**config.mk**
```make
export PLATFORM = ihp-sg13g2
export DESIGN_NAME = mux_pipe_stage
export DESIGN_NICKNAME = d
export VERILOG_FILES = /design/src/rtl/mux_pipe_stage_pkg.sv /design/src/rtl/mux_pipe_stage_mux.sv /design/src/rtl/mux_pipe_stage.sv
export SDC_FILE = /design/constraint.sdc
export NUM_CORES = 1
export LEC_CHECK = 0
export ABC_AREA = 1
export BUFFER_PORTS_ARGS = -buffer_cell sg13g2_buf_2
export CORE_MARGIN = 22
export CORE_UTILIZATION = 50
export CTS_CLUSTER_SIZE = 5
export DETAILED_ROUTE_END_ITERATION = 7
export HOLD_SLACK_MARGIN = 0.02
export PLACE_DENSITY_LB_ADDON = 0.2
export SYNTH_ARGS = -nofsm -noshare
export SYNTH_HDL_FRONTEND = slang
export SYNTH_SLANG_ARGS = --single-unit
```
**constraint.sdc**
```tcl
create_clock -name clk -period 1.2 [get_ports clk]
set_input_delay 0.24 -clock clk [delete_from_list [all_inputs] [get_ports clk]]
set_output_delay 0.24 -clock clk [all_outputs]
set_load 0.05 [all_outputs]
```
**src/rtl/mux_pipe_stage_pkg.sv**
```systemverilog
// Shared types and helpers for the registered N-to-1 select stage.
package mux_pipe_stage_pkg;

  typedef enum logic [1:0] {
    ST_EMPTY = 2'd0,
    ST_ONE   = 2'd1,
    ST_FULL  = 2'd2
  } stage_state_e;

  // Select width never collapses to zero, even for a 2-input (or degenerate) mux.
  function automatic int clog2_min1(input int n);
    return (n <= 2) ? 1 : $clog2(n);
  endfunction

endpackage

```
**src/rtl/mux_pipe_stage_mux.sv**
```systemverilog
// Combinational indexed select; out-of-range indices yield DEFAULT_VAL.
module mux_n_to_1
  import mux_pipe_stage_pkg::*;
#(
  parameter int             N           = 4,
  parameter int             W           = 32,
  parameter int             SELW        = clog2_min1(N),
  parameter logic [W-1:0]   DEFAULT_VAL = '0
)(
  input  logic [N*W-1:0]  i_data,
  input  logic [SELW-1:0] i_sel,
  output logic [W-1:0]    o_data
);

  // Only the matching slice is routed, so X on unselected inputs cannot leak.
  always_comb begin
    o_data = DEFAULT_VAL;
    for (int i = 0; i < N; i++) begin
      if (i_sel == SELW'(i)) begin
        o_data = i_data[i*W +: W];
      end
    end
  end

endmodule

```
**src/rtl/mux_pipe_stage.sv**
```systemverilog
// Registered N-to-1 select stage with valid/ready handshake, one-entry skid and flush.
//   state    | meaning
//   ST_EMPTY | main register invalid
//   ST_ONE   | main register valid, skid empty
//   ST_FULL  | main and skid valid, upstream stalled
module mux_pipe_stage
  import mux_pipe_stage_pkg::*;
#(
  parameter int             N           = 4,
  parameter int             W           = 32,
  parameter int             SELW        = clog2_min1(N),
  parameter logic [W-1:0]   DEFAULT_VAL = '0
)(
  input  logic            clk,
  input  logic            rst,
  input  logic [N*W-1:0]  in_data,
  input  logic [SELW-1:0] in_sel,
  input  logic            in_valid,
  output logic            in_ready,
  input  logic            flush,
  output logic [W-1:0]    out_data,
  output logic [SELW-1:0] out_sel,
  output logic            out_valid,
  input  logic            out_ready
);

  stage_state_e    r_state;
  logic            r_in_ready;
  logic            r_out_valid;
  logic [W-1:0]    r_main_data;
  logic [SELW-1:0] r_main_sel;
  logic [W-1:0]    r_skid_data;
  logic [SELW-1:0] r_skid_sel;

  logic [W-1:0]    w_sel_data;
  logic            w_accept;

  mux_n_to_1 #(
    .N           (N),
    .W           (W),
    .SELW        (SELW),
    .DEFAULT_VAL (DEFAULT_VAL)
  ) u_mux (
    .i_data (in_data),
    .i_sel  (in_sel),
    .o_data (w_sel_data)
  );

  assign w_accept = in_valid & r_in_ready & ~flush;

  always_ff @(posedge clk) begin
    if (rst) begin
      r_state     <= ST_EMPTY;
      r_in_ready  <= 1'b1;
      r_out_valid <= 1'b0;
      r_main_data <= '0;
      r_main_sel  <= '0;
      r_skid_data <= '0;
      r_skid_sel  <= '0;
    end else if (flush) begin
      // Held data is left in place; it is invisible once out_valid drops.
      r_state     <= ST_EMPTY;
      r_in_ready  <= 1'b1;
      r_out_valid <= 1'b0;
    end else begin
      unique case (r_state)
        ST_EMPTY: begin
          if (w_accept) begin
            r_state     <= ST_ONE;
            r_out_valid <= 1'b1;
            r_main_data <= w_sel_data;
            r_main_sel  <= in_sel;
          end
        end
        ST_ONE: begin
          if (w_accept && out_ready) begin
            r_main_data <= w_sel_data;
            r_main_sel  <= in_sel;
          end else if (w_accept) begin
            r_state     <= ST_FULL;
            r_in_ready  <= 1'b0;
            r_skid_data <= w_sel_data;
            r_skid_sel  <= in_sel;
          end else if (out_ready) begin
            r_state     <= ST_EMPTY;
            r_out_valid <= 1'b0;
          end
        end
        ST_FULL: begin
          if (out_ready) begin
            r_state     <= ST_ONE;
            r_in_ready  <= 1'b1;
            r_main_data <= r_skid_data;
            r_main_sel  <= r_skid_sel;
          end
        end
        default: begin
          r_state     <= ST_EMPTY;
          r_in_ready  <= 1'b1;
          r_out_valid <= 1'b0;
        end
      endcase
    end
  end

  assign in_ready  = r_in_ready;
  assign out_valid = r_out_valid;
  assign out_data  = r_main_data;
  assign out_sel   = r_main_sel;

endmodule

```
# ---- Word level (Yosys, flattened, before mapping)
# Cells that the tools add are included.
dict set report word_totals {
  ff_bits 72
  in_bits 135
  elab_cells 63
}
dict set report classes {
  n_eq_ne 13
  muxes 27
  bitwise 6
  n_reduce_logical 10
}
# operator count
set ops {}
lappend ops {{2-to-1 mux 32 bit} 7}
lappend ops {{case mux 32 bit (3 select lines)} 1}
lappend ops {{2-to-1 mux 2 bit} 8}
lappend ops {{inequality test 2 bit, second input constant} 7}
lappend ops {{case mux 2 bit (3 select lines)} 2}
lappend ops {{AND reduction 4 bit} 3}
lappend ops {{AND reduction 5 bit} 2}
lappend ops {{2-to-1 mux 1 bit} 7}
lappend ops {{== test 2 bit, second input constant} 3}
lappend ops {{case mux 1 bit (3 select lines)} 2}
lappend ops {{== test 2 x 1 -> 1 bit, second input constant} 2}
lappend ops {{logical NOT 2 bit} 2}
lappend ops {{inverter 1 bit} 4}
lappend ops {{inequality test 3 bit, second input constant} 1}
lappend ops {{nonzero test 3 bit} 1}
lappend ops {{bitwise AND 1 bit} 2}
lappend ops {{OR reduction 2 bit} 1}
lappend ops {{logical AND 1 bit} 1}

# ---- Longest topological paths before layout
# Gate-level depths: netlist (run 1).
dict set report depth {
  word_depth 7
  mapped_depth 10
  ltp_nobuf 9
}

# ---- Modules after synthesis
# Synthesis (run 1) repeated with hierarchy kept, for this count alone.
dict set report unflattened {
  hier_cells 724
  area_unflattened_um2 9848.6
}
# module n_inst cells_each area_per_inst_um2 seq_area_each_um2
set modules_own_cells {}
lappend modules_own_cells {mux_pipe_stage 1 446 6853.0 3527.2}
lappend modules_own_cells {mux_n_to_1 1 278 2995.6 0.0}

# ---- Worst setup path after synthesis (run 1)
# OpenSTA, ideal clock, no wires.
dict set report synth_timing {
  path_kind {register to register}
  startpoint {reg r_in_ready (netlist: in_ready)}
  endpoint {reg r_main_data[10] (netlist: out_data[10])}
  setup_ns 0.118
  arrival_time_ns 1.032
  required_ns 1.082
  slack_ns 0.050
  path_stages_with_launch 11
  n_path_buf 2
  synth_period_minus_slack_ns 1.150
  cell_sequence {dfrbpq_1 nand2_2 nor3_2 nor2b_2 nor2b_2 nand2_2 buf_8 buf_16 nand2_2 nand2_2 nor2_2}
}
dict set report synth_via {
  elab_chain_cells 5
}
# item line_no
set synth_rtl {}
lappend synth_rtl {{start: declaration} mux_pipe_stage.sv:28} ;# logic r_in_ready;
lappend synth_rtl {{start signal: assignment} mux_pipe_stage.sv:54} ;# r_in_ready <= 1'b1;
lappend synth_rtl {{start signal: assignment} mux_pipe_stage.sv:63} ;# r_in_ready <= 1'b1;
lappend synth_rtl {{start signal: assignment} mux_pipe_stage.sv:81} ;# r_in_ready <= 1'b0;
lappend synth_rtl {{bitwise AND 1 bit (*) (2 in a row)} mux_pipe_stage.sv:49} ;# assign w_accept = in_valid & r_in_ready & ~flush;
lappend synth_rtl {{logical AND 1 bit} mux_pipe_stage.sv:76} ;# if (w_accept && out_ready) begin
lappend synth_rtl {{inequality test 2 bit (no line)} --}
lappend synth_rtl {{AND reduction 5 bit (no line) (*)} --}
lappend synth_rtl {{end signal: assignment} mux_pipe_stage.sv:71} ;# r_main_data <= w_sel_data;
lappend synth_rtl {{end signal: assignment} mux_pipe_stage.sv:77} ;# r_main_data <= w_sel_data;
lappend synth_rtl {{end signal: assignment} mux_pipe_stage.sv:93} ;# r_main_data <= r_skid_data;
lappend synth_rtl {{end: declaration} mux_pipe_stage.sv:30} ;# logic [W-1:0] r_main_data;
# Every way passes the cells marked *; elsewhere a longest branch is shown, timed or not.
# A chain may end at the register's enable or synchronous reset.

# ---- Worst setup path after layout (run 1)
dict set report layout_timing {
  startpoint {reg r_in_ready (netlist: in_ready)}
  endpoint {reg r_main_data[2] (netlist: out_data[2])}
}
# Same word-level chain as after synthesis.

==> impl_metrics.env, run 1 <==
export IMPL_setup_slack_ns=0.0595
export IMPL_synthCells=747
export IMPL_cts_buffers_inserted=17
export IMPL_grt_max_degree=17
export IMPL_clk_pin_slew_ns=0.03
export IMPL_cts_hold_buf=0
export IMPL_cp_arrival_ns=1.35
export IMPL_post_drt_wl_per_cell_um=19.8
export IMPL_skew_ns=0.00656
export IMPL_synth_seq_cells=72
export IMPL_cts_tree="built"
export IMPL_slowest_delay_ns=0.19
export IMPL_rrSetupSlack_ns=0.06
export IMPL_start_util_pct=50.5
export IMPL_max_freq_mhz=877
export IMPL_dr_pass1_iters=4
export IMPL_multiInputGateArea_um2=4900
export IMPL_p_per_area_nw_per_um2=495
export IMPL_regArea_um2=3530
export IMPL_grt_pass1_vias=5131
export IMPL_ios=171
export IMPL_wl_metal3_mm=9.12
export IMPL_synth_most_common_cell="nand2_1"
export IMPL_place_inst=1028
export IMPL_fill_cells=1017
export IMPL_syn_area_per_cell_um2=12.6
export IMPL_yosysTopAreaCellShare_pct=37.4
export IMPL_yosys_top_cells_area="dfrbpq_1, nor2b_1, nand2_1"
export IMPL_overflow=0
export IMPL_syn2layout_area_growth_pct=31.2
export IMPL_path_buf_inv=2
export IMPL_cp_end_kind="flop"
export IMPL_fin_crit_sh_pct=95.0
export IMPL_critPathMaxFanout=8
export IMPL_critPathKind="flop to flop"
export IMPL_wl_mm=21.1
export IMPL_metal4WireLength_um=241
export IMPL_post_route_cell_area_um2=12400
export IMPL_grt_pass1_wl_mm=32.8
export IMPL_pre_cts_ws_ns=-0.0126
export IMPL_hold_viol_final=0
export IMPL_required_ns=1.41
export IMPL_drive_above_1_share_pct=33.6
export IMPL_drt_iter0_drc=170
export IMPL_rsz0062_at_grt="yes"
export IMPL_taps=0
export IMPL_maxCapViolCount=0
export IMPL_final_nets=1191
export IMPL_tightest_slew_ns=0.240
export IMPL_violations="max-fanout violations"
export IMPL_p_leak_nw=466
export IMPL_start_kind="flop"
export IMPL_ant_nets=0
export IMPL_vias_per_cell=4.72
export IMPL_rows=36
export IMPL_die_area_um2=32900
export IMPL_synth_commonest_cells="nand2_1, nor2b_1, nor2_1"
export IMPL_worst_path_max_delay_cell="dfrbpq_2"
export IMPL_antenna_found_initial=0
export IMPL_hpwl_mm=17.5
export IMPL_clockBufferDepth=2
export IMPL_cts_htree_levels=4
export IMPL_status="finished with violations"
export IMPL_fin_crit_ns=1.14
export IMPL_ys_types=23
export IMPL_drv_slew=0
export IMPL_drt_metal2_wl_mm=11.7
export IMPL_vias=5011
export IMPL_path_delay_family="simple AND/OR/NAND/NOR gates"
export IMPL_grtUsageTotal_pct=8.64
export IMPL_peakVddDrop_mv=8.23
export IMPL_gp_congestion=0.590
export IMPL_hold_class="primary input to flop"
export IMPL_clock_sinks=72
export IMPL_holdWs_ns=0.149
export IMPL_syn_area_um2=9440
export IMPL_die_h_um=181
export IMPL_ys_flop_type="dfrbpq_1"
export IMPL_drc_errors=0
export IMPL_instances_no_fill=1062
export IMPL_clock_latency_ns=0.33
export IMPL_cpMostUsedCell="nand2_2"
export IMPL_drv_fanout=1
export IMPL_post_route_util_pct=66.3
export IMPL_yosysTopAreaCell="dfrbpq_1"
export IMPL_die_x_um=181
export IMPL_core_um2=18700
export IMPL_port_buffers=170
export IMPL_synth_seq_area_share_pct=37.4
export IMPL_clock_root_buffer="buf_4"
export IMPL_maxSlewHeadroom_pct=90.4
export IMPL_finalSetupViolCount=0
export IMPL_place_area_um2=11800
export IMPL_yosysWarnings=1
export IMPL_antenna_cells=0
export IMPL_crit_chain="nand2_2, nor3_2, nor2b_2, nor2b_2, nand2_2, buf_8, buf_16, nand2_2, nand2_2, nor2_2"
-- cell type report --
class                   count  area share [%]
multi-input cells         558            39.6
flip-flops and latches     72            28.5
repair buffers            260            20.9
tie cells                  72            4.22
inverters                  75            3.33
clock buffers              17            3.16
clock inverters             8           0.352
-- worst min-delay path, cell delays in order --
cell,delay [ns]
buf_2,0.07
inv_1,0.06
nand4_1,0.05
-- registers in the layout, summed over array words and instances, names as in the netlist --
register / flops
in_ready: 1
out_data: 32
out_sel: 2
out_valid: 1
r_skid_data: 32
r_skid_sel: 2
r_state: 2
-- metal layers --
metal	GRT usage [%]	up-vias	part of all wire [%]
Metal1	-	2845	-
Metal2	22.0	2132	56
Metal3	13.6	34	43
Metal4	0	0	1.1
Metal5	0	-	0
-- power by group --
group,internal [mW],switching [mW]
Clock,1.02,0.681
Sequential,3.36,0.0264
Combinational,0.470,0.574
-- through the flow --
stage | setup TNS, ns | total power, mW
after floorplan | 0 | 4.11
after global placement | 0 | 4.43
after detailed placement | -0.0441 | 4.44
after CTS | 0 | 6.15
after global routing | -0.152 | 6.37
final | 0 | 6.13
-- placed cells by master, fill, tap and decap left out --
master    netlist  routed
inv_1          73      81
buf_4           8      13
buf_16          4       2
nor3_2          1       1
a21oi_1        42      42
inv_2           2       2
and2_1          1       1
dfrbpq_1       72      71
nor2_2         56      57
nor2b_1       128     128
nand2b_1        2       2
dfrbpq_2        0       1
nor3_1          1       1
buf_2          16     186
buf_1           9      48
nor2_1         79      78
o21ai_1        37      37
buf_8           4      28
nand2_2        63      65
nand2_1       143     141
nor2b_2         2       2
nand4_1         1       1
tiehi           1      72
nand3_1         2       2
-- repair_timing --
action,in CTS,in global routing
gates resized for setup,0,7
setup buffers,0,9
endpoints found under the setup margin,0,35
-- path summary, 6_finish.rpt --
kind                                 startpoint               to  cells past startpoint
worst max-delay path                   in_ready      out_data[2]                     10
worst min-delay path                      flush         in_ready                      3
worst max register to register         in_ready      out_data[2]                     10
worst min register to register  r_skid_data[12]  r_skid_data[12]                      2
-- logic make-up (layout without fill, tap and decap cells) --
| kind of cell | Yosys count | after routing | share of synthesized area (%) |
|---|---|---|---|
| simple gates | 479 | 479 | 44.2 |
| buf+inv | 116 | 360 | 10.7 |
| compound gates | 79 | 79 | 7.59 |
| flops | 72 | 72 | 37.4 |
| other cells | 1 | 72 | 0.0769 |
No activity file was read; power rests on OpenSTA's default activity.
==> run 2: changes to the inputs <==
--- a/config.mk
+++ b/config.mk
@@ -9,6 +9,7 @@
 export BUFFER_PORTS_ARGS = -buffer_cell sg13g2_buf_2
 export CORE_MARGIN = 22
 export CORE_UTILIZATION = 50
+export CTS_BUF_LIST = sg13g2_buf_4
 export CTS_CLUSTER_SIZE = 5
 export DETAILED_ROUTE_END_ITERATION = 7
 export HOLD_SLACK_MARGIN = 0.02
==> impl_metrics.env, run 2 (synthesized netlist as in run 1, its figures left out) <==
export IMPL_status="finished with violations"
export IMPL_violations="max-fanout violations"
export IMPL_antenna_cells=0
export IMPL_r2r_cells=10
export IMPL_drc_errors=0
export IMPL_ios=171
export IMPL_start_util_pct=50.5
export IMPL_crit_start="in_ready"
export IMPL_antenna_found_initial=0
export IMPL_rsz0062_at_grt="yes"
export IMPL_drv_slew=0
export IMPL_clockBufferDepth=2
export IMPL_taps=0
export IMPL_skew_ns=0.00931
export IMPL_critPathKind="flop to flop"
export IMPL_hpwl_mm=17.5
export IMPL_grt_pass1_vias=5133
export IMPL_overflow=0
export IMPL_grt_use_metal3_pct=13.5
export IMPL_r2r_start="in_ready"
export IMPL_grt_pass1_wl_mm=32.7
export IMPL_worst_path_stages=10
export IMPL_maxSlewHeadroom_pct=90.0
export IMPL_post_drt_wl_per_cell_um=19.8
export IMPL_cp_end_kind="flop"
export IMPL_mostFrequentLayoutCell="buf_2"
export IMPL_switchingPower_mw=1.18
export IMPL_vias_per_cell=4.71
export IMPL_cts_tree="built"
export IMPL_mostFrequentLayoutCells="buf_2, nand2_1, nor2b_1"
export IMPL_port_buffers=170
export IMPL_cts_htree_levels=4
export IMPL_drv_fanout=1
export IMPL_peakVddDrop_mv=7.18
export IMPL_internal_power_mw=4.35
export IMPL_clk_pin_slew_ns=0.04
export IMPL_die_x_um=181
export IMPL_rrSetupSlack_ns=0.05
export IMPL_setup_slack_ns=0.0535
export IMPL_rows=36
export IMPL_power_share_switching_pct=21.3
export IMPL_drive_above_1_share_pct=33.6
export IMPL_cp_arrival_ns=1.30
export IMPL_final_nets=1191
export IMPL_slowest_delay_ns=0.20
export IMPL_finalSetupViolCount=0
export IMPL_die_area_um2=32900
export IMPL_path_delay_family="simple AND/OR/NAND/NOR gates"
export IMPL_critPathMaxFanout=8
export IMPL_grtUsagemetal4_pct=0
export IMPL_grt_busiest_layer="Metal2"
export IMPL_core_um2=18700
export IMPL_pwr_share_clk_pct=20.2
export IMPL_syn2layout_area_growth_pct=29.7
export IMPL_comb_power_share_pct=18.9
export IMPL_gp_congestion=0.590
export IMPL_worst_path_max_delay_cell="dfrbpq_2"
export IMPL_cts_buffers_inserted=17
export IMPL_start_kind="flop"
export IMPL_fill_cells=1043
export IMPL_fin_crit_sh_pct=95.5
export IMPL_place_area_um2=11800
export IMPL_tightest_slew_ns=0.250
export IMPL_hold_viol_final=0
export IMPL_dr_pass1_iters=4
export IMPL_required_ns=1.36
export IMPL_wl_mm=21.1
export IMPL_fin_crit_ns=1.15
export IMPL_die_h_um=181
export IMPL_clock_latency_ns=0.28
export IMPL_cpMostUsedCell="nand2_2"
export IMPL_hold_class="primary input to flop"
export IMPL_p_leak_nw=467
export IMPL_drt_iter0_drc=161
export IMPL_p_per_area_nw_per_um2=452
export IMPL_max_freq_mhz=872
export IMPL_vias=5007
export IMPL_grt_max_degree=17
export IMPL_post_route_cell_area_um2=12200
export IMPL_seq_power_share_pct=61.0
export IMPL_crit_chain="nand2_2, nor3_2, nor2b_2, nor2b_2, nand2_2, buf_8, buf_16, nand2_2, nand2_2, nor2_2"
export IMPL_ant_nets=0
export IMPL_path_buf_inv=2
export IMPL_post_route_util_pct=65.5
export IMPL_grtUsageTotal_pct=8.65
export IMPL_pre_cts_ws_ns=-0.0126
export IMPL_maxCapViolCount=0
export IMPL_crit_path_end="out_data[2]"
export IMPL_worstReg2RegEnd="out_data[2]"
export IMPL_clock_root_buffer="buf_4"
export IMPL_cts_hold_buf=0
export IMPL_clock_sinks=72
export IMPL_use_metal2_pct=22.1
==> run 2: changes by cell type in the layout (fill, tap and decap cells not counted) <==
cell / before / now
buf_8: 28 / 12
buf_4: 13 / 29
==> run 2: area by class of cell <==
| cell class | count | area, um2 | area share [%] |
|---|---|---|---|
| tie cells | 72 | 523 | 4.27 |
| inverters | 75 | 412 | 3.36 |
| clock inverters | 8 | 43.5 | 0.356 |
| repair buffers | 260 | 2580 | 21.1 |
| flip-flops and latches | 72 | 3530 | 28.8 |
| multi-input cells | 558 | 4900 | 40.1 |
| clock buffers | 17 | 247 | 2.02 |
==> run 2: stage by stage <==
step                      setup TNS [ns]  std cells  power (mW)  hold slack [ns]
after global routing              -0.198       1062        5.77            0.175
final                                  0       1062        5.53            0.200
after detailed placement         -0.0441       1028        4.44            0.278
after floorplan                        0        818        4.11            0.266
after global placement                 0       1028        4.43            0.275
after CTS                              0       1053        5.56            0.180
==> run 2: power by group through the flow <==
stage / Sequential (mW) / Combinational (mW) / Clock, mW
finish: 3.37 / 1.04 / 1.12
global route: 3.38 / 1.14 / 1.26
global placement: 3.41 / 1.01 / 0
floorplan: 3.54 / 0.571 / 0
detailed placement: 3.42 / 1.02 / 0
CTS: 3.37 / 1.03 / 1.16
==> run 2: routing by layer <==
metal   vias up  wire length, um
Metal5        -                0
Metal1     2844                -
Metal4        0              373
Metal3       42             9120
Metal2     2121            11600
==> run 2: worst reg2reg max path, delay by kind of cell (launching register included) <==
kind                   cells  stage delay, ns
buffers and inverters      2            0.21
AND/OR/NAND/NOR            8            0.62
flip-flops                 1            0.20
==> run 2: how the worst min path moves through the flow <==
stage / startpoint / end / slack [ns] / cells after the start
after floorplan: r_skid_data[19] / r_skid_data[19] / 0.27 / 2
after global placement: r_skid_data[17] / r_skid_data[17] / 0.27 / 2
after detailed placement: r_skid_data[1] / r_skid_data[1] / 0.28 / 2
after CTS: flush / in_ready / 0.18 / 3
after global routing: flush / in_ready / 0.17 / 3
final: flush / in_ready / 0.20 / 3
==> run 2: timing repair <==
item                                    in CTS  in global routing
setup buffers                                0                  9
endpoints found under the setup margin       0                 34
resized for setup                            0                  7
==> run 3: changes to the inputs <==
--- a/config.mk
+++ b/config.mk
@@ -16,4 +16,5 @@
 export PLACE_DENSITY_LB_ADDON = 0.2
 export SYNTH_ARGS = -nofsm -noshare
 export SYNTH_HDL_FRONTEND = slang
+export SYNTH_HIERARCHICAL = 1
 export SYNTH_SLANG_ARGS = --single-unit
==> impl_metrics.env, run 3 <==
export IMPL_gp_congestion=0.588
export IMPL_cts_setup_buffers=0
export IMPL_cts_hold_buf=0
export IMPL_antenna_found_initial=0
export IMPL_ys_types=24
export IMPL_syn_area_um2=9850
export IMPL_holdWs_ns=0.168
export IMPL_comb_power_share_pct=21.3
export IMPL_port_buffers=170
export IMPL_vias_per_cell=4.76
export IMPL_cp_arrival_ns=1.26
export IMPL_synth_most_common_cell="nor2b_2"
export IMPL_taps=0
export IMPL_hpwl_mm=19.1
export IMPL_critPathKind="flop to flop"
export IMPL_syn_area_per_cell_um2=13.6
export IMPL_post_drt_wl_per_cell_um=21.2
export IMPL_skew_ns=0.00729
export IMPL_hold_viol_final=0
export IMPL_synth_seq_area_share_pct=35.8
export IMPL_synth_commonest_cells="nor2b_2, a21oi_1, inv_1"
export IMPL_hold_class="primary input to flop"
export IMPL_internal_power_mw=4.52
export IMPL_start_util_pct=51.6
export IMPL_grtUsageTotal_pct=8.99
export IMPL_yosysTopAreaCellShare_pct=35.8
export IMPL_synth_seq_cells=72
export IMPL_regArea_um2=3530
export IMPL_drc_errors=0
export IMPL_rsz0062_at_grt="no"
export IMPL_status="finished with violations"
export IMPL_drv_fanout=1
export IMPL_die_area_um2=34000
export IMPL_power_share_switching_pct=20.9
export IMPL_die_h_um=184
export IMPL_cts_tree="built"
export IMPL_ios=171
export IMPL_drv_slew=0
export IMPL_cts_htree_levels=4
export IMPL_p_leak_nw=454
export IMPL_syn2layout_area_growth_pct=31.4
export IMPL_mostFrequentLayoutCell="buf_2"
export IMPL_die_x_um=184
export IMPL_cp_end_kind="flop"
export IMPL_finalSetupViolCount=0
export IMPL_tightest_slew_ns=0.161
export IMPL_grt_pass1_wl_mm=34.8
export IMPL_ys_flop_type="dfrbpq_1"
export IMPL_synthCells=724
export IMPL_core_um2=19100
export IMPL_max_freq_mhz=906
export IMPL_wl_mm=22.5
export IMPL_antenna_cells=0
export IMPL_pwr_share_clk_pct=19.6
export IMPL_seq_power_share_pct=59.1
export IMPL_drt_iter0_drc=187
export IMPL_fin_crit_sh_pct=92.0
export IMPL_mostFrequentLayoutCells="buf_2, nor2b_2, inv_1"
export IMPL_clock_latency_ns=0.28
export IMPL_fill_cells=1071
export IMPL_maxSlewHeadroom_pct=93.6
export IMPL_drive_above_1_share_pct=40.7
export IMPL_setup_slack_ns=0.0962
export IMPL_clock_sinks=72
export IMPL_peakVddDrop_mv=7.30
export IMPL_yosysTopAreaCell="dfrbpq_1"
export IMPL_ant_nets=0
export IMPL_grt_pass1_vias=5462
export IMPL_multiInputGateArea_um2=5180
export IMPL_post_route_util_pct=67.9
export IMPL_p_per_area_nw_per_um2=441
export IMPL_rows=36
export IMPL_fin_crit_ns=1.10
export IMPL_cts_buffers_inserted=17
export IMPL_violations="max-fanout violations"
export IMPL_clock_root_buffer="buf_4"
export IMPL_start_kind="flop"
export IMPL_vias=5051
export IMPL_maxCapViolCount=0
export IMPL_yosys_top_cells_area="dfrbpq_1, nor2b_2, a21oi_1"
export IMPL_clk_pin_slew_ns=0.05
export IMPL_final_nets=1190
export IMPL_critPathMaxFanout=8
export IMPL_cts_resized=0
export IMPL_yosysWarnings=4
export IMPL_switchingPower_mw=1.19
export IMPL_clockBufferDepth=2
export IMPL_required_ns=1.36
export IMPL_pre_cts_ws_ns=-0.0624
export IMPL_grt_max_degree=17
export IMPL_overflow=0
export IMPL_dr_pass1_iters=4
==> run 3: cell count changes in the layout (fill, tap and decap cells not counted), sizes merged, moves of 3 or more <==
cell / delta
nor2: -33
buf: +31
nand3: +34
a21oi: +31
nand2: -131
nor3: +32
nand2b: +33
nor2b: +3
==> run 3: cells by family after synthesis <==
family          count (synthesis)  share of synthesized area (%)
simple gates                  416                           42.5
buf+inv                       126                           11.5
compound gates                109                           10.0
flops                          72                           35.8
other cells                     1                         0.0737
==> run 3: worst paths after layout <==
check                       start         endpoint  slack (ns)  cells after the start
setup reg to reg         in_ready     out_data[21]         0.1                      9
setup / recovery         in_ready     out_data[21]         0.1                      9
hold / removal                rst         in_ready        0.17                      3
hold reg to reg   r_skid_data[15]  r_skid_data[15]        0.29                      2
==> run 3: final cells by class <==
class	instances	share of cell area, %
Sequential cell	72	27.3
Tie cell	72	4.04
Clock inverter	8	0.336
Timing Repair Buffer	291	23.0
Inverter	76	3.41
Clock buffer	17	1.91
Multi-Input combinational cell	525	40.0
==> run 3: metrics by stage <==
step	total power [mW]	cell area, um2	cells	TNS, ns
after global placement	4.61	12600	1036	-0.0693
after CTS	5.75	12900	1061	0
after detailed placement	4.63	12600	1036	-0.680
after floorplan	4.21	10400	795	0
after global routing	5.94	12900	1061	0
final	5.71	12900	1061	0
==> run 3: per-layer routing <==
metal   GRT usage, %  wire length [um]  up-vias
Metal5             0                 0        -
Metal3          14.2              9820       48
Metal2          22.7             12300     2093
Metal1             -                 -     2910
Metal4             0               337        0
==> run 3: power by group through the flow <==
| stage | sequential [mW] | combinational, mW | clock [mW] |
|---|---|---|---|
| global placement | 3.41 | 1.20 | 0 |
| global route | 3.38 | 1.32 | 1.24 |
| CTS | 3.37 | 1.22 | 1.16 |
| finish | 3.37 | 1.22 | 1.12 |
| detailed placement | 3.42 | 1.21 | 0 |
| floorplan | 3.54 | 0.671 | 0 |
==> run 3: critical path, stage by stage (launching register included) <==
cell and delay, ns:
dfrbpq_2 0.21, nand2_2 0.06, nor3_2 0.09, nor2b_1 0.07
nor2b_2 0.11, nand2_2 0.09, buf_8 0.11, buf_4 0.11
nand2b_2 0.03, nor2b_1 0.10
